### config.mk
export PLATFORM = ihp-sg13g2
export DESIGN_NAME = alu_issue_flat
export DESIGN_NICKNAME = d
export VERILOG_FILES = /design/src/rtl/alu_pkg.sv /design/src/rtl/alu_issue_if.sv /design/src/rtl/alu_regfile.sv /design/src/rtl/alu_issue.sv /design/src/flat_wrapper.sv
export SDC_FILE = /design/constraint.sdc
export NUM_CORES = 1
export LEC_CHECK = 0
export ABC_AREA = 1
export BUFFER_PORTS_ARGS = -buffer_cell sg13g2_buf_2
export CAP_MARGIN = 20
export CELL_PAD_IN_SITES_DETAIL_PLACEMENT = 1
export CELL_PAD_IN_SITES_GLOBAL_PLACEMENT = 2
export CORE_AREA = 18 18 129 132
export DETAILED_ROUTE_END_ITERATION = 8
export DIE_AREA = 0 0 147 150
export HOLD_SLACK_MARGIN = 0.06
export PLACE_DENSITY = 0.95
export SETUP_SLACK_MARGIN = 0.05
export SLEW_MARGIN = 0
export SYNTH_ARGS = -nofsm -noshare
export SYNTH_HDL_FRONTEND = slang
export SYNTH_SLANG_ARGS = --single-unit
### constraint.sdc
create_clock -name clk -period 2 [get_ports clk]
set_input_delay 0.3 -clock clk [delete_from_list [all_inputs] [get_ports clk]]
set_output_delay 0.3 -clock clk [all_outputs]
set_load 0.01 [all_outputs]
### src/rtl/alu_pkg.sv
`default_nettype none
// +------------------------------------------------------------------+
// | alu_pkg : opcodes, FSM state encoding and opcode legality check   |
// | Revision: 1.0                                                     |
// +------------------------------------------------------------------+
package alu_pkg;

  localparam logic [2:0] OP_AND   = 3'd0;
  localparam logic [2:0] OP_OR    = 3'd1;
  localparam logic [2:0] OP_ADD   = 3'd2;
  localparam logic [2:0] OP_LOADI = 3'd3;
  localparam logic [2:0] OP_SUB   = 3'd6;
  localparam logic [2:0] OP_SLT   = 3'd7;

  localparam int REG_IDX_W = 2;
  localparam int DATA_W    = 4;

  typedef enum logic [1:0] {
    S_IDLE = 2'd0,
    S_READ = 2'd1,
    S_EXEC = 2'd2,
    S_WB   = 2'd3
  } state_e;

  function automatic logic is_legal_op(input logic [2:0] op);
    return !((op == 3'd4) || (op == 3'd5));
  endfunction

endpackage
`default_nettype wire

### src/rtl/alu_issue_if.sv
`default_nettype none
// +------------------------------------------------------------------+
// | alu_issue_if : instruction valid/ready handshake bundle           |
// | Revision: 1.0                                                     |
// +------------------------------------------------------------------+
interface alu_issue_if;
  logic       instr_valid;
  logic       instr_ready;
  logic [2:0] instr_op;
  logic [1:0] instr_rd;
  logic [1:0] instr_rs;
  logic [1:0] instr_rt;
  logic [3:0] instr_imm;

  modport master (
    output instr_valid, instr_op, instr_rd, instr_rs, instr_rt, instr_imm,
    input  instr_ready
  );

  modport slave (
    input  instr_valid, instr_op, instr_rd, instr_rs, instr_rt, instr_imm,
    output instr_ready
  );
endinterface
`default_nettype wire

### src/rtl/alu_regfile.sv
`default_nettype none
// +------------------------------------------------------------------+
// | alu_regfile : 4x4 register file, R0 hardwired to zero,            |
// | two read ports, one debug read port, one synchronous write port   |
// | Revision: 1.0                                                     |
// +------------------------------------------------------------------+
module alu_regfile
  import alu_pkg::*;
#(
  parameter int NREG = 4
) (
  input  wire logic                 clk,
  input  wire logic                 rst_n,
  input  wire logic                 we,
  input  wire logic [REG_IDX_W-1:0] waddr,
  input  wire logic [DATA_W-1:0]    wdata,
  input  wire logic [REG_IDX_W-1:0] raddr_a,
  output logic      [DATA_W-1:0]    rdata_a,
  input  wire logic [REG_IDX_W-1:0] raddr_b,
  output logic      [DATA_W-1:0]    rdata_b,
  input  wire logic [REG_IDX_W-1:0] dbg_sel,
  output logic      [DATA_W-1:0]    dbg_data
);

  logic [DATA_W-1:0] regs [NREG];

  assign regs[0] = '0;

  for (genvar i = 1; i < NREG; i++) begin : g_reg
    logic [DATA_W-1:0] reg_q;
    logic [DATA_W-1:0] reg_d;

    always_comb begin
      reg_d = reg_q;
      if (we && (waddr == REG_IDX_W'(i))) begin
        reg_d = wdata;
      end
    end

    always_ff @(posedge clk) begin
      if (!rst_n) begin
        reg_q <= '0;
      end else begin
        reg_q <= reg_d;
      end
    end

    assign regs[i] = reg_q;
  end

  assign rdata_a  = regs[raddr_a];
  assign rdata_b  = regs[raddr_b];
  assign dbg_data = regs[dbg_sel];

endmodule
`default_nettype wire

### src/rtl/alu_issue.sv
`default_nettype none
// +------------------------------------------------------------------+
// | alu_issue : sequencing front end for the external 4-bit alu.      |
// | Optional retired-instruction counter: define ALU_ISSUE_PERF_EN.   |
// | Revision: 1.0                                                     |
// +------------------------------------------------------------------+
module alu_issue
  import alu_pkg::*;
#(
  parameter int NREG = 4
) (
  input  wire logic       clk,
  input  wire logic       rst_n,
  alu_issue_if.slave      instr,
  output logic      [3:0] alu_a,
  output logic      [3:0] alu_b,
  output logic      [2:0] alu_op,
  output logic            alu_ci,
  output logic            alu_zero,
  input  wire logic [3:0] alu_r,
  input  wire logic       alu_co,
  input  wire logic       alu_slt,
  output logic            flag_c,
  output logic            flag_s,
  output logic            flag_z,
  output logic            wb_valid,
  output logic            err,
  input  wire logic [1:0] dbg_sel,
  output logic      [3:0] dbg_data,
  output logic      [7:0] perf_count
);

  state_e     state_q, state_d;
  logic [2:0] op_q, op_d;
  logic [1:0] rd_q, rd_d, rs_q, rs_d, rt_q, rt_d;
  logic [3:0] imm_q, imm_d;
  logic [3:0] alu_a_q, alu_a_d, alu_b_q, alu_b_d;
  logic [2:0] alu_op_q, alu_op_d;
  logic       alu_ci_q, alu_ci_d;
  logic [3:0] res_q, res_d;
  logic       co_q, co_d, slt_q, slt_d;
  logic       flag_c_q, flag_c_d, flag_s_q, flag_s_d, flag_z_q, flag_z_d;
  logic       wb_valid_q, wb_valid_d;
  logic       err_q, err_d;

  logic       wb_we;
  logic [3:0] wb_val;
  logic [3:0] rf_a, rf_b;

  alu_regfile #(.NREG(NREG)) u_regfile (
    .clk      (clk),
    .rst_n    (rst_n),
    .we       (wb_we),
    .waddr    (rd_q),
    .wdata    (wb_val),
    .raddr_a  (rs_q),
    .rdata_a  (rf_a),
    .raddr_b  (rt_q),
    .rdata_b  (rf_b),
    .dbg_sel  (dbg_sel),
    .dbg_data (dbg_data)
  );

  // SLT retires the comparison bit rather than the ALU difference
  always_comb begin
    case (op_q)
      OP_SLT:   wb_val = {3'b000, slt_q};
      OP_LOADI: wb_val = imm_q;
      default:  wb_val = res_q;
    endcase
  end

  always_comb begin
    state_d    = state_q;
    op_d       = op_q;
    rd_d       = rd_q;
    rs_d       = rs_q;
    rt_d       = rt_q;
    imm_d      = imm_q;
    alu_a_d    = alu_a_q;
    alu_b_d    = alu_b_q;
    alu_op_d   = alu_op_q;
    alu_ci_d   = alu_ci_q;
    res_d      = res_q;
    co_d       = co_q;
    slt_d      = slt_q;
    flag_c_d   = flag_c_q;
    flag_s_d   = flag_s_q;
    flag_z_d   = flag_z_q;
    wb_valid_d = 1'b0;
    err_d      = err_q;
    wb_we      = 1'b0;

    case (state_q)
      S_IDLE: begin
        if (instr.instr_valid) begin
          if (is_legal_op(instr.instr_op)) begin
            op_d    = instr.instr_op;
            rd_d    = instr.instr_rd;
            rs_d    = instr.instr_rs;
            rt_d    = instr.instr_rt;
            imm_d   = instr.instr_imm;
            state_d = S_READ;
          end else begin
            err_d = 1'b1;
          end
        end
      end
      S_READ: begin
        alu_a_d  = rf_a;
        alu_b_d  = rf_b;
        alu_op_d = op_q;
        alu_ci_d = (op_q == OP_SUB) || (op_q == OP_SLT);
        state_d  = (op_q == OP_LOADI) ? S_WB : S_EXEC;
      end
      S_EXEC: begin
        res_d   = alu_r;
        co_d    = alu_co;
        slt_d   = alu_slt;
        state_d = S_WB;
      end
      S_WB: begin
        wb_we      = 1'b1;
        wb_valid_d = 1'b1;
        flag_z_d   = (wb_val == 4'd0);
        flag_c_d   = (op_q == OP_LOADI) ? 1'b0 : co_q;
        flag_s_d   = (op_q == OP_SLT) ? slt_q : 1'b0;
        state_d    = S_IDLE;
      end
      default: state_d = S_IDLE;
    endcase
  end

  always_ff @(posedge clk) begin
    if (!rst_n) begin
      state_q    <= S_IDLE;
      op_q       <= '0;
      rd_q       <= '0;
      rs_q       <= '0;
      rt_q       <= '0;
      imm_q      <= '0;
      alu_a_q    <= '0;
      alu_b_q    <= '0;
      alu_op_q   <= '0;
      alu_ci_q   <= 1'b0;
      res_q      <= '0;
      co_q       <= 1'b0;
      slt_q      <= 1'b0;
      flag_c_q   <= 1'b0;
      flag_s_q   <= 1'b0;
      flag_z_q   <= 1'b0;
      wb_valid_q <= 1'b0;
      err_q      <= 1'b0;
    end else begin
      state_q    <= state_d;
      op_q       <= op_d;
      rd_q       <= rd_d;
      rs_q       <= rs_d;
      rt_q       <= rt_d;
      imm_q      <= imm_d;
      alu_a_q    <= alu_a_d;
      alu_b_q    <= alu_b_d;
      alu_op_q   <= alu_op_d;
      alu_ci_q   <= alu_ci_d;
      res_q      <= res_d;
      co_q       <= co_d;
      slt_q      <= slt_d;
      flag_c_q   <= flag_c_d;
      flag_s_q   <= flag_s_d;
      flag_z_q   <= flag_z_d;
      wb_valid_q <= wb_valid_d;
      err_q      <= err_d;
    end
  end

  assign instr.instr_ready = (state_q == S_IDLE);
  assign alu_a    = alu_a_q;
  assign alu_b    = alu_b_q;
  assign alu_op   = alu_op_q;
  assign alu_ci   = alu_ci_q;
  assign alu_zero = 1'b0;
  assign flag_c   = flag_c_q;
  assign flag_s   = flag_s_q;
  assign flag_z   = flag_z_q;
  assign wb_valid = wb_valid_q;
  assign err      = err_q;

`ifdef ALU_ISSUE_PERF_EN
  logic [7:0] perf_q, perf_d;

  // Saturating count of writebacks; illegal ops never reach WB
  always_comb begin
    perf_d = perf_q;
    if ((state_q == S_WB) && (perf_q != 8'hFF)) begin
      perf_d = perf_q + 8'd1;
    end
  end

  always_ff @(posedge clk) begin
    if (!rst_n) begin
      perf_q <= '0;
    end else begin
      perf_q <= perf_d;
    end
  end

  assign perf_count = perf_q;
`else
  assign perf_count = '0;
`endif

endmodule
`default_nettype wire

### src/flat_wrapper.sv
// flat-port wrapper written by rule: the top's interface ports become plain ports
module alu_issue_flat import alu_pkg::*;
#(
  parameter int NREG = 4
)
  (clk, rst_n, alu_a, alu_b, alu_op, alu_ci, alu_zero, alu_r, alu_co, alu_slt, flag_c, flag_s, flag_z, wb_valid, err, dbg_sel, dbg_data, perf_count, instr_instr_valid, instr_instr_op, instr_instr_rd, instr_instr_rs, instr_instr_rt, instr_instr_imm, instr_instr_ready);
  alu_issue_if instr_i ();
  input  wire logic clk;
  input  wire logic rst_n;
  output logic      [3:0] alu_a;
  output logic      [3:0] alu_b;
  output logic      [2:0] alu_op;
  output logic alu_ci;
  output logic alu_zero;
  input  wire logic [3:0] alu_r;
  input  wire logic alu_co;
  input  wire logic alu_slt;
  output logic flag_c;
  output logic flag_s;
  output logic flag_z;
  output logic wb_valid;
  output logic err;
  input  wire logic [1:0] dbg_sel;
  output logic      [3:0] dbg_data;
  output logic      [7:0] perf_count;
  input wire logic [$bits(instr_i.instr_valid)-1:0] instr_instr_valid;
  input wire logic [$bits(instr_i.instr_op)-1:0] instr_instr_op;
  input wire logic [$bits(instr_i.instr_rd)-1:0] instr_instr_rd;
  input wire logic [$bits(instr_i.instr_rs)-1:0] instr_instr_rs;
  input wire logic [$bits(instr_i.instr_rt)-1:0] instr_instr_rt;
  input wire logic [$bits(instr_i.instr_imm)-1:0] instr_instr_imm;
  output wire logic [$bits(instr_i.instr_ready)-1:0] instr_instr_ready;
  assign instr_i.instr_valid = instr_instr_valid;
  assign instr_i.instr_op = instr_instr_op;
  assign instr_i.instr_rd = instr_instr_rd;
  assign instr_i.instr_rs = instr_instr_rs;
  assign instr_i.instr_rt = instr_instr_rt;
  assign instr_i.instr_imm = instr_instr_imm;
  assign instr_instr_ready = instr_i.instr_ready;
  alu_issue #(.NREG(NREG)) u_core (.clk(clk), .rst_n(rst_n), .instr(instr_i), .alu_a(alu_a), .alu_b(alu_b), .alu_op(alu_op), .alu_ci(alu_ci), .alu_zero(alu_zero), .alu_r(alu_r), .alu_co(alu_co), .alu_slt(alu_slt), .flag_c(flag_c), .flag_s(flag_s), .flag_z(flag_z), .wb_valid(wb_valid), .err(err), .dbg_sel(dbg_sel), .dbg_data(dbg_data), .perf_count(perf_count));
endmodule
Word-level counts from Yosys, hierarchy flattened --
Index checks and enable logic that the tools add are counted.
Cells by class: order comparisons 3, equal/unequal tests 13, mux-type cells 17, bitwise gates (word level) 4, reduce and logical (&&, ||, !) cells 10
Operator list (number):
- 4-bit binary-select mux with 2-bit select | 3
- 4-bit two-way mux | 6
- 3-bit equality test, second input constant | 4
- 3-bit greater-or-equal comparator, second input constant | 3
- 2-bit NOT with 3-bit output | 3
- 2-bit equality test, second input constant | 4
- 2-bit one-hot mux with 4 select lines | 1
- 4-bit one-hot mux with 2 select lines | 1
- 3-bit AND reduction | 2
- 2-bit by 1-bit equality test with 1-bit output, second input constant | 2
- 4-bit logical NOT | 1
- 1-bit two-way mux | 4
- 2-bit two-way mux | 2
- 2-bit inequality test, second input constant | 2
- 3-bit by 2-bit equality test with 1-bit output, second input constant | 1
- 1-bit logical AND | 3
- 2-bit logical NOT | 1
- 1-bit logical OR | 2
- 2-bit AND reduction | 1
- 1-bit NOT | 1
Storage, ports and cells: register bits after elaboration 50, input port bits 24, output and inout port bits 31, word-level logic and storage cells 68

Depth between registers and ports, before layout --
Gate-level depths: netlist of the first run.
depth in word-level cells 5, depth in mapped cells 7, mapped depth without buffers 7

Hierarchy --
From an unflattened synthesis of the first run, not the netlist that was laid out.
Unflattened totals: cells, all modules 341, area total of the unflattened synthesis 4775.5 µm²
By module, submodules not included:
- alu_issue | times used 1, cells an instance 199, area an instance 3131.7 µm², seq. area each 1861.6 µm²
- alu_regfile | times used 1, cells an instance 142, area an instance 1643.8 µm², seq. area each 587.9 µm²

Worst setup path after synthesis of the first run --
OpenSTA, ideal clock, no wires.
kind register to register, start register u_core.state_q[0], end register u_core.rd_q[1], library setup time 124 ps, data arrival time 736 ps, required time 1876 ps, slack 1140 ps, cell stages (with the launch flop) 7, buffers on the path 1, period minus slack after synthesis 860 ps, cell sequence dfrbpq_1 nor2_2 and2_1 nand2_2 buf_4 o21ai_1 a21oi_1
On the way: longest elaborated chain between the ends 2
Ends and longest elaborated chain:
- start: declaration | line alu_issue.sv:33 | state_e state_q, state_d;
- start signal: assignment | line alu_issue.sv:155 | state_q <= state_d;
- 2-bit logical NOT
- via instr_instr_ready | line flat_wrapper.sv:32 | output wire logic [$bits(instr_i.instr_ready)-1:0] instr_instr_ready;
- 3-bit AND reduction (no line)
- end signal: assignment | line alu_issue.sv:157 | rd_q <= rd_d;
- end: declaration | line alu_issue.sv:35 | logic [1:0] rd_q, rd_d, rs_q, rs_d, rt_q, rt_d;
The timed path passes the listed nets, and every way through them passes these cells. A chain may end at the register's enable or synchronous reset.

Final worst setup path of the first run --
start register u_core.u_regfile.g_reg[3].reg_q[2], end output dbg_data[2]
On the way: longest elaborated chain between the ends 3
Ends and longest elaborated chain:
- start: declaration | line alu_regfile.sv:30 | logic [DATA_W-1:0] reg_q;
- start signal: assignment | line alu_regfile.sv:44 | reg_q <= reg_d;
- 4-bit binary-select mux with 2-bit select | line alu_regfile.sv:53 | assign dbg_data = regs[dbg_sel];
- 4-bit two-way mux (implied by the code) (2 in series) | line alu_regfile.sv:53
- end: declaration | line flat_wrapper.sv:24 | output logic [3:0] dbg_data;
No other way between the ends. The select of a mux whose other input is x is not followed.

==> flow_summary.rst, run 1 <==
.. list-table::
   :header-rows: 1

   * - Metric
     - Value
   * - Outcome
     - completed
   * - Number of global-route vias before repair
     - 2266
   * - RR Startpoint
     - u_core.op_q[1]
   * - Final period utilization
     - 57.9%
   * - First-pass GRT wire length
     - 14.6 mm
   * - Final total negative setup slack
     - 0 ns
   * - Average wire per standard cell
     - 22.5 um
   * - GPL Wtd Cong
     - 0.497
   * - Via Count
     - 2113
   * - Largest net degree at the start of global routing
     - 9
   * - Max stage delay cell, worst path
     - sg13g2_dfrbpq_1
   * - Estimated wirelength of the detail-placed design
     - 7.52 mm
   * - I/O Buffers
     - 45
   * - GRT Resource Usage Total
     - 5.95%
   * - Deepest level of the CTS H-tree
     - 3
   * - Number of max-fanout violations in the final report
     - 0
   * - # Taps
     - 0
   * - Launching element type of the critical path
     - flop
   * - Floorplan row count
     - 29
   * - Fraction of final layout cells with drive strength greater than 1
     - 14.8%
   * - Fmax
     - 864 MHz
   * - Most used cells in the layout excluding fill and tap cells
     - sg13g2_o21ai_1, sg13g2_dfrbpq_1, sg13g2_tiehi
   * - Final setup fails
     - 0
   * - Die height
     - 150 um
   * - Iteration count of the initial detailed-routing pass
     - 4
   * - Post-cts repair resize count
     - 0
   * - Post-synth cell types
     - 20
   * - Path type of the worst setup path
     - flop to primary output
   * - Leading cell type in the layout, fill and taps excluded
     - sg13g2_o21ai_1
   * - Hold slack
     - 0.229 ns
   * - Post-Syn Instances
     - 295
   * - Maximum net fanout on the critical path
     - 4
   * - Buffer levels on the longest clock path
     - 2
   * - Worst Path Required
     - 1.70 ns
   * - Final number of hold-violating endpoints
     - 0
   * - Total leakage power
     - 394 nW
   * - Critical register-to-register path endpoint
     - u_core.flag_z
   * - Path class of the lowest-slack min-delay path
     - input port to flop
   * - Number of cells traversed by the worst register-to-register path
     - 7
   * - Via-per-instance ratio
     - 5.20
   * - Worst relative slew slack
     - 88.3%
   * - Violation count after the first detailed-routing iteration
     - 112
   * - Final worst setup slack
     - 0.843 ns
   * - Flop-to-flop setup slack
     - 0.85 ns
   * - Placeable core region
     - 12100 um2
   * - Max-slew violations
     - 0
   * - Cells traversed along the worst timing path
     - nand2b_1 > nand3_1 > o21ai_1 > buf_2
   * - Overall die area
     - 22100 um2
   * - Number of violations of the max-capacitance limit
     - 0
   * - Post-synthesis sequential element count
     - 50
   * - Clock buffer count from CTS
     - 9
   * - Worst setup path start
     - u_core.u_regfile.g_reg[3].reg_q[2]
   * - Clock input transition at the sequential cells of the worst setup and hold paths
     - 0.05 ns
   * - Top-Level Pins
     - 55
   * - Cell at the root of the clock tree
     - sg13g2_buf_4
   * - Clock skew
     - 0.00377 ns
   * - Effective utilization at floorplan
     - 36.8%
   * - End point of the critical path
     - dbg_data[2]
   * - Final antenna diode count
     - 0
   * - Number of warning messages in the yosys log
     - 1
   * - CP peak stage delay
     - 0.25 ns
   * - Worst slack at placement
     - 0.796 ns
   * - TritonCTS clock tree
     - done
   * - Layout overhead on the synthesized area
     - 20.9%
   * - RSZ-0062 raised after global routing
     - no
   * - Clk sinks
     - 50
   * - Total wire length
     - 9.15 mm
   * - Power density cells
     - 394 nW/um2
   * - Worst skew pair latency
     - 0.23 ns
   * - Number of remaining DRC errors
     - 0
   * - Width of the chip
     - 147 um
   * - Post-CTS setup buffer count
     - 0
   * - Count of antenna-violating nets left after detailed routing
     - 0
   * - Maximum vdd ir drop
     - 2910 uV
   * - Share of synthesized area occupied by flip-flops and latches
     - 55.0%
   * - Area of the mapped netlist
     - 4460 um2
   * - Fill count
     - 903
   * - Total Nets Final
     - 426
   * - Hold buffers post-CTS
     - 0
   * - Transition time at the pin with the least slew margin
     - 0.292 ns
   * - Final standard cell utilization of the core
     - 44.5%
   * - Grt ovf
     - 0
   * - Post-route minimum period
     - 1.16 ns
   * - Number of antenna violations at the first check in global routing
     - 0
   * - Syn Area/Cell
     - 15.1 um2
   * - Data arrival time of the critical path
     - 0.86 ns
   * - Critical Path End Type
     - primary output
## cells in the mapped netlist, drive strengths merged
library cell | n | area, um2
a21oi | 44 | 399
a221oi | 1 | 14.5
and2 | 1 | 9.07
buf | 22 | 171
dfrbpq | 50 | 2450
inv | 40 | 218
nand2 | 26 | 192
nand2b | 8 | 72.6
nand3 | 7 | 63.5
nor2 | 16 | 123
nor2b | 3 | 27.2
nor3 | 21 | 212
o21ai | 54 | 490
tiehi | 1 | 7.26
tielo | 1 | 7.26
## sequential cells by signal, summed over array words and instances, names as in the netlist, 2 cells and up
name	flops
u_core.u_regfile.g.reg_q	12
u_core.alu_a	4
u_core.alu_b	4
u_core.imm_q	4
u_core.res_q	4
u_core.alu_op	3
u_core.op_q	3
u_core.rd_q	2
u_core.rs_q	2
u_core.rt_q	2
u_core.state_q	2
## logic make-up after synthesis
kind of cell | Yosys count | share of synthesized area (%)
buffers and inverters | 62 | 8.71
AOI/OAI and AO/OA | 99 | 20.3
DFF | 50 | 55.0
other | 2 | 0.326
and+or+nand+nor | 82 | 15.7
## metrics by stage
stage                     area [um2]  total power, mW  instances
final                           5390             2.12        406
after global routing            5390             2.21        406
after CTS                       5390             2.14        406
after detailed placement        5220             1.74        391
after global placement          5220             1.73        391
after floorplan                 4870             1.65        352
## metal layers
layer	GRT usage (%)	routed length (um)
Metal2	16.0	5210
Metal3	8.75	3810
Metal4	0	124
Metal5	0	0
## worst min path at each step
stage	from	to	slack, ns	cells past startpoint
6_report	alu_co	u_core.co_q	0.23	3
5_1_grt	alu_r[1]	u_core.res_q[1]	0.21	3
4_1_cts	alu_r[1]	u_core.res_q[1]	0.22	3
3_5_place_dp	u_core.flag_s	u_core.flag_s	0.29	2
3_3_place_gp	u_core.rs_q[1]	u_core.rs_q[1]	0.28	2
2_1_floorplan	u_core.imm_q[1]	u_core.imm_q[1]	0.27	2
## worst max-delay path: cells and delay by family, from the launching register on
kind | cells | cell delay [ns]
AND/OR/NAND/NOR | 2 | 0.19
AO/OA/AOI/OAI | 1 | 0.07
flip-flops | 1 | 0.25
buffers and inverters | 1 | 0.12
## area by class of cell
type	instances	area (um2)	area share [%]
repair buffers	61	524	9.73
tie cells	59	428	7.95
clock buffers	9	131	2.43
multi-input cells	181	1600	29.8
flip-flops and latches	50	2450	45.5
clock inverters	6	32.7	0.606
inverters	40	218	4.04
## power by group
group	total [mW]	switching, mW	internal [mW]
clock	0.406	0.231	0.175
sequential	1.48	0.0275	1.45
combinational	0.238	0.153	0.0856
total	2.12	0.411	1.71
Power figures use the tool's default switching activity.
==> inputs of run 2 (changes only) <==
--- a/config.mk
+++ b/config.mk
@@ -10,11 +10,11 @@
 export CAP_MARGIN = 20
 export CELL_PAD_IN_SITES_DETAIL_PLACEMENT = 1
 export CELL_PAD_IN_SITES_GLOBAL_PLACEMENT = 2
-export CORE_AREA = 18 18 129 132
+export CORE_AREA = 18 18 139 142
 export DETAILED_ROUTE_END_ITERATION = 8
-export DIE_AREA = 0 0 147 150
+export DIE_AREA = 0 0 157 160
 export HOLD_SLACK_MARGIN = 0.06
-export PLACE_DENSITY = 0.95
+export PLACE_DENSITY = 0.88
 export SETUP_SLACK_MARGIN = 0.05
 export SLEW_MARGIN = 0
 export SYNTH_ARGS = -nofsm -noshare
==> constraint.sdc (replaced) <==
create_clock -name clk -period 1 [get_ports clk]
set_input_delay 0.15 -clock clk [delete_from_list [all_inputs] [get_ports clk]]
set_output_delay 0.15 -clock clk [all_outputs]
set_load 0.01 [all_outputs]
==> run 2 against run 1 <==
Against the previous run:
- final cell count grew 8.1%
- routed wire length grew 9.5%
- power grew 110%
- first-iteration DRC count grew 25%
- worst setup slack lost 0.78 ns
- sequential power grew 100%
- combinational power grew 140%
==> flow_summary.rst, run 2 (synthesis gave the netlist of run 1 again) <==
.. list-table::
   :header-rows: 1

   * - Metric
     - Value
   * - Total routed wire length on the Metal2 layer
     - 5.55 mm (+6.6%)
   * - Number of global-route vias before repair
     - 2444 (+7.9%)
   * - Final standard cell utilization of the core
     - 40.1% (-4.4 points)
   * - Finished Cell Area
     - 5840 um2 (+8.5%)
   * - Worst relative slew slack
     - 93.5% (+5.2 points)
   * - Violation count after the first detailed-routing iteration
     - 140 (+25%)
   * - Floorplan row count
     - 32 (+10%)
   * - Clock skew
     - 0.00946 ns (+0.00569 ns)
   * - Effective utilization at floorplan
     - 30.6% (-6.2 points)
   * - Average wire per standard cell
     - 22.8 um (+1.3%)
   * - Clock input transition at the sequential cells of the worst setup and hold paths
     - 0.06 ns (about the same)
   * - GPL Wtd Cong
     - 0.515 (+3.5%)
   * - Path class of the lowest-slack min-delay path
     - input port to flop
   * - Critical Path End Type
     - primary output
   * - Number of antenna violations at the first check in global routing
     - 0 (unchanged)
   * - # Taps
     - 0 (unchanged)
   * - Max-slew violations
     - 0 (unchanged)
   * - Top-Level Pins
     - 55 (unchanged)
   * - Placeable core region
     - 14600 um2 (+20%)
   * - Register bank with the most flops
     - u_core.u_regfile.g.reg_q
   * - RR Startpoint
     - u_core.state_q[1]
   * - CP peak stage delay
     - 0.21 ns (-0.04 ns)
   * - Sequential cell area
     - 2470 um2 (+0.81%)
   * - Transition time at the pin with the least slew margin
     - 0.162 ns (-0.130 ns)
   * - First-pass GRT wire length
     - 15.8 mm (+7.7%)
   * - Worst setup path start
     - u_core.u_regfile.g_reg[2].reg_q[2]
   * - I/O Buffers
     - 45 (unchanged)
   * - Cell Area, Placed
     - 5370 um2 (+2.7%)
   * - Final total negative setup slack
     - 0 ns (unchanged)
   * - Detailed-routed wire length on Metal3
     - 4.16 mm (+9.2%)
   * - Critical path depth
     - 5 (+1)
   * - Total Power
     - 4.36 mW (+110%)
   * - RSZ-0062 raised after global routing
     - yes
   * - Iteration count of the initial detailed-routing pass
     - 6 (+2)
   * - Outcome
     - completed
   * - Fmax
     - 1070 MHz
   * - Final period utilization
     - 93.5%
   * - Buffer levels on the longest clock path
     - 2 (unchanged)
   * - Via-per-instance ratio
     - 5.08 (-2.3%)
   * - Total wire length
     - 10.0 mm (+9.5%)
   * - Final antenna diode count
     - 0 (unchanged)
   * - Routed wl Metal4
     - 297 um (+140%)
   * - Count of antenna-violating nets left after detailed routing
     - 0 (unchanged)
   * - Flip-flop count of the largest register after layout
     - 12 (unchanged)
   * - Non-filler cells in the finished layout
     - 439 (+8.1%)
   * - Worst Path Required
     - 0.85 ns (-0.85 ns)
   * - Layout overhead on the synthesized area
     - 31.1%
   * - Total leakage power
     - 527 nW (+34%)
   * - GRT Resource Usage Total
     - 5.56% (-0.39 points)
   * - Cell at the root of the clock tree
     - sg13g2_buf_4
   * - Grt ovf
     - 0 (unchanged)
   * - Flop-to-flop setup slack
     - 0.10 ns (-0.75 ns)
   * - Overall die area
     - 25100 um2 (+14%)
   * - Worst skew pair latency
     - 0.24 ns (about the same)
   * - Max stage delay cell, worst path
     - sg13g2_dfrbpq_2
   * - Cell class contributing the biggest share of worst-path delay
     - flip-flops
   * - Number of max-fanout violations in the final report
     - 0 (unchanged)
   * - Number of remaining DRC errors
     - 0 (unchanged)
   * - Data arrival time of the critical path
     - 0.78 ns (-0.08 ns)
   * - Final number of hold-violating endpoints
     - 0 (unchanged)
   * - Launching element type of the critical path
     - flop
   * - Fill count
     - 1079 (+19%)
   * - Power density cells
     - 746 nW/um2 (+89%)
   * - Critical register-to-register path endpoint
     - u_core.rt_q[1]
   * - Die height
     - 160 um (+6.7%)
   * - Largest net degree at the start of global routing
     - 9 (unchanged)
   * - Via Count
     - 2232 (+5.6%)
   * - Cells traversed along the worst timing path
     - inv_4 > nand2_2 > nand3_1 > o21ai_1 > buf_2
   * - Clk sinks
     - 50 (unchanged)
   * - Path type of the worst setup path
     - flop to primary output
   * - Post-Place Cells
     - 398 (+1.8%)
   * - Maximum vdd ir drop
     - 5940 uV (+100%)
   * - Width of the chip
     - 157 um (+6.8%)
   * - Most used cells in the layout excluding fill and tap cells
     - sg13g2_o21ai_1, sg13g2_buf_2, sg13g2_tiehi
   * - Final setup fails
     - 0 (unchanged)
   * - Fraction of final layout cells with drive strength greater than 1
     - 22.8% (+8.0 points)
   * - Number of cells traversed by the worst register-to-register path
     - 6 (-1)
   * - Estimated wirelength of the detail-placed design
     - 7.71 mm (+2.5%)
   * - End point of the critical path
     - dbg_data[2]
   * - Maximum net fanout on the critical path
     - 3 (-1)
   * - Count of buffering cells on the critical path with inverters included
     - 2 (+1)
   * - Total Nets Final
     - 459 (+7.7%)
   * - TritonCTS clock tree
     - done
   * - Deepest level of the CTS H-tree
     - 3 (unchanged)
   * - Number of violations of the max-capacitance limit
     - 0 (unchanged)
   * - Leading cell type in the layout, fill and taps excluded
     - sg13g2_o21ai_1
   * - Post-route minimum period
     - 0.935 ns
   * - Multi-input gate area
     - 1630 um2 (+1.7%)
   * - Clock buffer count from CTS
     - 9 (unchanged)
[run 2: cell types whose count changed in the layout (fill, tap and decap cells not counted), moves of 7 or more]
cell and change:
sg13g2_buf_1 +14, sg13g2_dfrbpq_1 -11, sg13g2_buf_2 +7, sg13g2_dfrbpq_2 +11
[run 2: timing repair]
action / CTS / global route
setup endpoints to repair: 20 / 27
hold buffers: 2 / 1
endpoints found under the hold margin: 2 / 1
setup buffers: 7 / 16
pin swaps: 1 / 9
gates resized for setup: 18 / 15
[run 2: layer usage]
layer	GRT usage (%)	part of all wire, %
Metal4	0.231	3.0
Metal3	8.44	42
Metal5	0	0
Metal2	14.1	55
[run 2: power by group]
group	internal (mW)	switching [mW]
Clock	0.350	0.473
Sequential	2.91	0.0575
Combinational	0.239	0.333
[run 2: worst min-delay path, stage by stage]
cell	delay, ns
sg13g2_buf_2	0.06
sg13g2_inv_1	0.03
sg13g2_a21oi_1	0.05
[run 2: worst min path at each step]
stage / start / to / slack (ns) / cells after the start
after global placement: u_core.rs_q[1] / u_core.rs_q[1] / 0.28 / 2
after detailed placement: u_core.rs_q[1] / u_core.rs_q[1] / 0.28 / 2
after CTS: alu_r[3] / u_core.res_q[3] / 0.06 / 3
final: alu_r[0] / u_core.res_q[0] / 0.08 / 3
after floorplan: alu_co / u_core.co_q / 0.25 / 2
after global routing: alu_r[0] / u_core.res_q[0] / 0.06 / 3
[run 2: cell type report]
| type | instances | area share, % |
|---|---|---|
| clock buffer | 9 | 2.24 |
| inverter | 40 | 4.07 |
| multi-input combinational | 181 | 27.9 |
| sequential | 50 | 42.3 |
| timing repair buffer | 94 | 15.6 |
| tie | 59 | 7.33 |
| clock inverter | 6 | 0.559 |
[run 2: metrics by stage]
step / hold WS, ns / worst slack (ns)
2_1_floorplan: 0.250 / 0.140
3_3_place_gp: 0.279 / -0.0879
3_5_place_dp: 0.281 / -0.0454
4_1_cts: 0.0628 / 0.0501
5_1_grt: 0.0645 / -0.0105
6_report: 0.0768 / 0.0652
==> inputs of run 3 (changes only) <==
--- a/config.mk
+++ b/config.mk
@@ -10,11 +10,11 @@
 export CAP_MARGIN = 20
 export CELL_PAD_IN_SITES_DETAIL_PLACEMENT = 1
 export CELL_PAD_IN_SITES_GLOBAL_PLACEMENT = 2
-export CORE_AREA = 18 18 139 142
+export CORE_AREA = 18 18 129 132
 export DETAILED_ROUTE_END_ITERATION = 8
-export DIE_AREA = 0 0 157 160
+export DIE_AREA = 0 0 147 150
 export HOLD_SLACK_MARGIN = 0.06
-export PLACE_DENSITY = 0.88
+export PLACE_DENSITY = 0.95
 export SETUP_SLACK_MARGIN = 0.05
 export SLEW_MARGIN = 0
 export SYNTH_ARGS = -nofsm -noshare
==> constraint.sdc (replaced) <==
create_clock -name clk -period 1.21 [get_ports clk]
set_input_delay 0.1815 -clock clk [delete_from_list [all_inputs] [get_ports clk]]
set_output_delay 0.1815 -clock clk [all_outputs]
set_load 0.01 [all_outputs]
==> run 3 against run 2 <==
Against the previous run:
- clock power decreased by 19%
- sequential share of layout area increased by 3.0 points
- first-iteration DRC count increased by 1.4%
- hold slack improved by 0.026 ns
- die area decreased by 12%
- final cell count decreased by 6.6%
- utilization increased by 4.7 points
- routed wire length decreased by 6.5%
- via count decreased by 4.1%
- highest routed layer unchanged
==> flow_summary.rst, run 3 (synthesis gave the netlist of run 1 again) <==
.. list-table::
   :header-rows: 1

   * - Metric
     - Value
   * - Register bank with the most flops
     - u_core.u_regfile.g.reg_q
   * - Number of max-fanout violations in the final report
     - 0 (unchanged)
   * - Via-per-instance ratio
     - 5.22 (+2.7%)
   * - Final setup fails
     - 0 (unchanged)
   * - Outcome
     - completed
   * - Power density cells
     - 650 nW/um2 (-13%)
   * - GPL Wtd Cong
     - 0.497 (-3.4%)
   * - Final number of hold-violating endpoints
     - 0 (unchanged)
   * - Count of antenna-violating nets left after detailed routing
     - 0 (unchanged)
   * - Layout overhead on the synthesized area
     - 21.6%
   * - Violation count after the first detailed-routing iteration
     - 142 (+1.4%)
   * - Width of the chip
     - 147 um (-6.4%)
   * - Multi-input gate area
     - 1600 um2 (-1.7%)
   * - Number of antenna violations at the first check in global routing
     - 0 (unchanged)
   * - Deepest level of the CTS H-tree
     - 3 (unchanged)
   * - Number of global-route vias before repair
     - 2319 (-5.1%)
   * - Most used cells in the layout excluding fill and tap cells
     - sg13g2_o21ai_1, sg13g2_dfrbpq_1, sg13g2_tiehi
   * - Max-slew violations
     - 0 (unchanged)
   * - Fraction of final layout cells with drive strength greater than 1
     - 14.9% (-7.9 points)
   * - Detailed-routed wire length on Metal3
     - 3.89 mm (-6.4%)
   * - Total wire length
     - 9.36 mm (-6.5%)
   * - # Taps
     - 0 (unchanged)
   * - Grt ovf
     - 0 (unchanged)
   * - RSZ-0062 raised after global routing
     - yes
   * - GRT Resource Usage Total
     - 6.01% (+0.45 points)
   * - Floorplan row count
     - 29 (-9.4%)
   * - Post-cts repair resize count
     - 0 (-18)
   * - Hold slack
     - 0.103 ns (+0.0262 ns)
   * - Worst Path Required
     - 1.33 ns (+0.48 ns)
   * - Path class of the lowest-slack min-delay path
     - input port to flop
   * - Buffer levels on the longest clock path
     - 2 (unchanged)
   * - Clk sinks
     - 50 (unchanged)
   * - Estimated wirelength of the detail-placed design
     - 7.60 mm (-1.4%)
   * - Leading cell type in the layout, fill and taps excluded
     - sg13g2_o21ai_1
   * - Clock input transition at the sequential cells of the worst setup and hold paths
     - 0.05 ns (about the same)
   * - Die height
     - 150 um (-6.3%)
   * - Maximum vdd ir drop
     - 4660 uV (-22%)
   * - Sequential cell area
     - 2450 um2 (-0.81%)
   * - TritonCTS clock tree
     - done
   * - Fmax
     - 941 MHz
   * - Largest net degree at the start of global routing
     - 9 (unchanged)
   * - Path type of the worst setup path
     - flop to flop
   * - Data arrival time of the critical path
     - 1.18 ns (+0.40 ns)
   * - Overall die area
     - 22100 um2 (-12%)
   * - Worst relative slew slack
     - 87.7% (-5.9 points)
   * - Routed wl Metal4
     - 55 um (-81%)
   * - Effective utilization at floorplan
     - 36.8% (+6.2 points)
   * - Top-Level Pins
     - 55 (unchanged)
   * - Average wire per standard cell
     - 22.8 um (+0.10%)
   * - Total routed wire length on the Metal2 layer
     - 5.41 mm (-2.6%)
   * - Iteration count of the initial detailed-routing pass
     - 4 (-2)
   * - Final total negative setup slack
     - 0 ns (unchanged)
   * - Number of violations of the max-capacitance limit
     - 0 (unchanged)
   * - Cell at the root of the clock tree
     - sg13g2_buf_4
   * - I/O Buffers
     - 45 (unchanged)
   * - Post-route minimum period
     - 1.06 ns
   * - Final period utilization
     - 87.9%
   * - Transition time at the pin with the least slew margin
     - 0.310 ns (+0.147 ns)
   * - Critical Path End Type
     - flop
   * - Maximum net fanout on the critical path
     - 8 (+5)
   * - Number of remaining DRC errors
     - 0 (unchanged)
   * - Total Nets Final
     - 430 (-6.3%)
   * - Flip-flop count of the largest register after layout
     - 12 (unchanged)
   * - Placeable core region
     - 12100 um2 (-17%)
   * - Final antenna diode count
     - 0 (unchanged)
   * - Clock skew
     - 0.00573 ns (-0.00373 ns)
   * - Total leakage power
     - 390 nW (-26%)
   * - Via Count
     - 2141 (-4.1%)
   * - First-pass GRT wire length
     - 14.8 mm (-6.3%)
   * - Launching element type of the critical path
     - flop
   * - Fill count
     - 909 (-16%)
   * - Worst skew pair latency
     - 0.24 ns (about the same)
   * - Clock buffer count from CTS
     - 9 (unchanged)
-- run 3: changes by cell type in the layout (fill, tap and decap cells not counted), moves of 2 or more --
cell	before	now
sg13g2_buf_1	30	19
sg13g2_buf_2	52	46
sg13g2_buf_4	13	9
sg13g2_buf_8	5	0
sg13g2_dfrbpq_1	39	50
sg13g2_dfrbpq_2	11	0
sg13g2_dlygate4sd3_1	3	0
sg13g2_inv_1	41	46
sg13g2_inv_2	2	0
sg13g2_inv_4	3	0
sg13g2_nand2_1	20	25
sg13g2_nand2_2	6	1
-- run 3: layer usage --
layer / global-route usage, % / vias up / part of all wire, %
Metal2: 16.1 / 958 / 58
Metal3: 8.88 / 14 / 42
Metal4: 0 / 0 / 0.59
Metal1: - / 1169 / -
Metal5: 0 / - / 0
-- run 3: worst max-delay path: stages, from the launching register on --
cell and delay [ns]:
sg13g2_dfrbpq_1 0.22, sg13g2_nor2_2 0.10, sg13g2_and2_1 0.13, sg13g2_nand2_2 0.11, sg13g2_buf_1 0.17, sg13g2_o21ai_1 0.15, sg13g2_a21oi_1 0.06
-- run 3: power breakdown --
part	internal (mW)	switching, mW
Clock	0.289	0.379
Sequential	2.40	0.0474
Combinational	0.146	0.260
-- run 3: final cells by class --
cell class	count	share of cell area (%)
Sequential cell	50	45.2
Inverter	40	4.02
Multi-Input combinational cell	181	29.6
Clock inverter	6	0.603
Timing Repair Buffer	65	10.2
Tie cell	59	7.90
Clock buffer	9	2.41
-- run 3: path summary, 6_finish.rpt --
kind / depth (start not counted) / end / start / slack, ns
setup / recovery: 6 / u_core.rs_q[0] / u_core.state_q[0] / 0.15
hold / removal: 3 / u_core.slt_q / alu_slt / 0.10
setup reg to reg: 6 / u_core.rs_q[0] / u_core.state_q[0] / 0.15
hold reg to reg: 2 / u_core.rt_q[1] / u_core.rt_q[1] / 0.30
-- run 3: what timing repair did --
action	4_1_cts	5_1_grt
setup buffers	0	0
hold buffers	0	0
setup endpoints to repair	0	1
-- run 3: stage by stage --
step	instance area (um2)	instances	util (%)	power, mW	setup WS (ns)
2_1_floorplan	4870	352	-	2.72	0.350
3_3_place_gp	5250	395	43.4	2.87	0.231
3_5_place_dp	5250	395	43.4	2.88	0.156
4_1_cts	5420	410	44.8	3.55	0.146
5_1_grt	5420	410	44.8	3.67	0.0488
6_report	5420	410	44.8	3.52	0.147
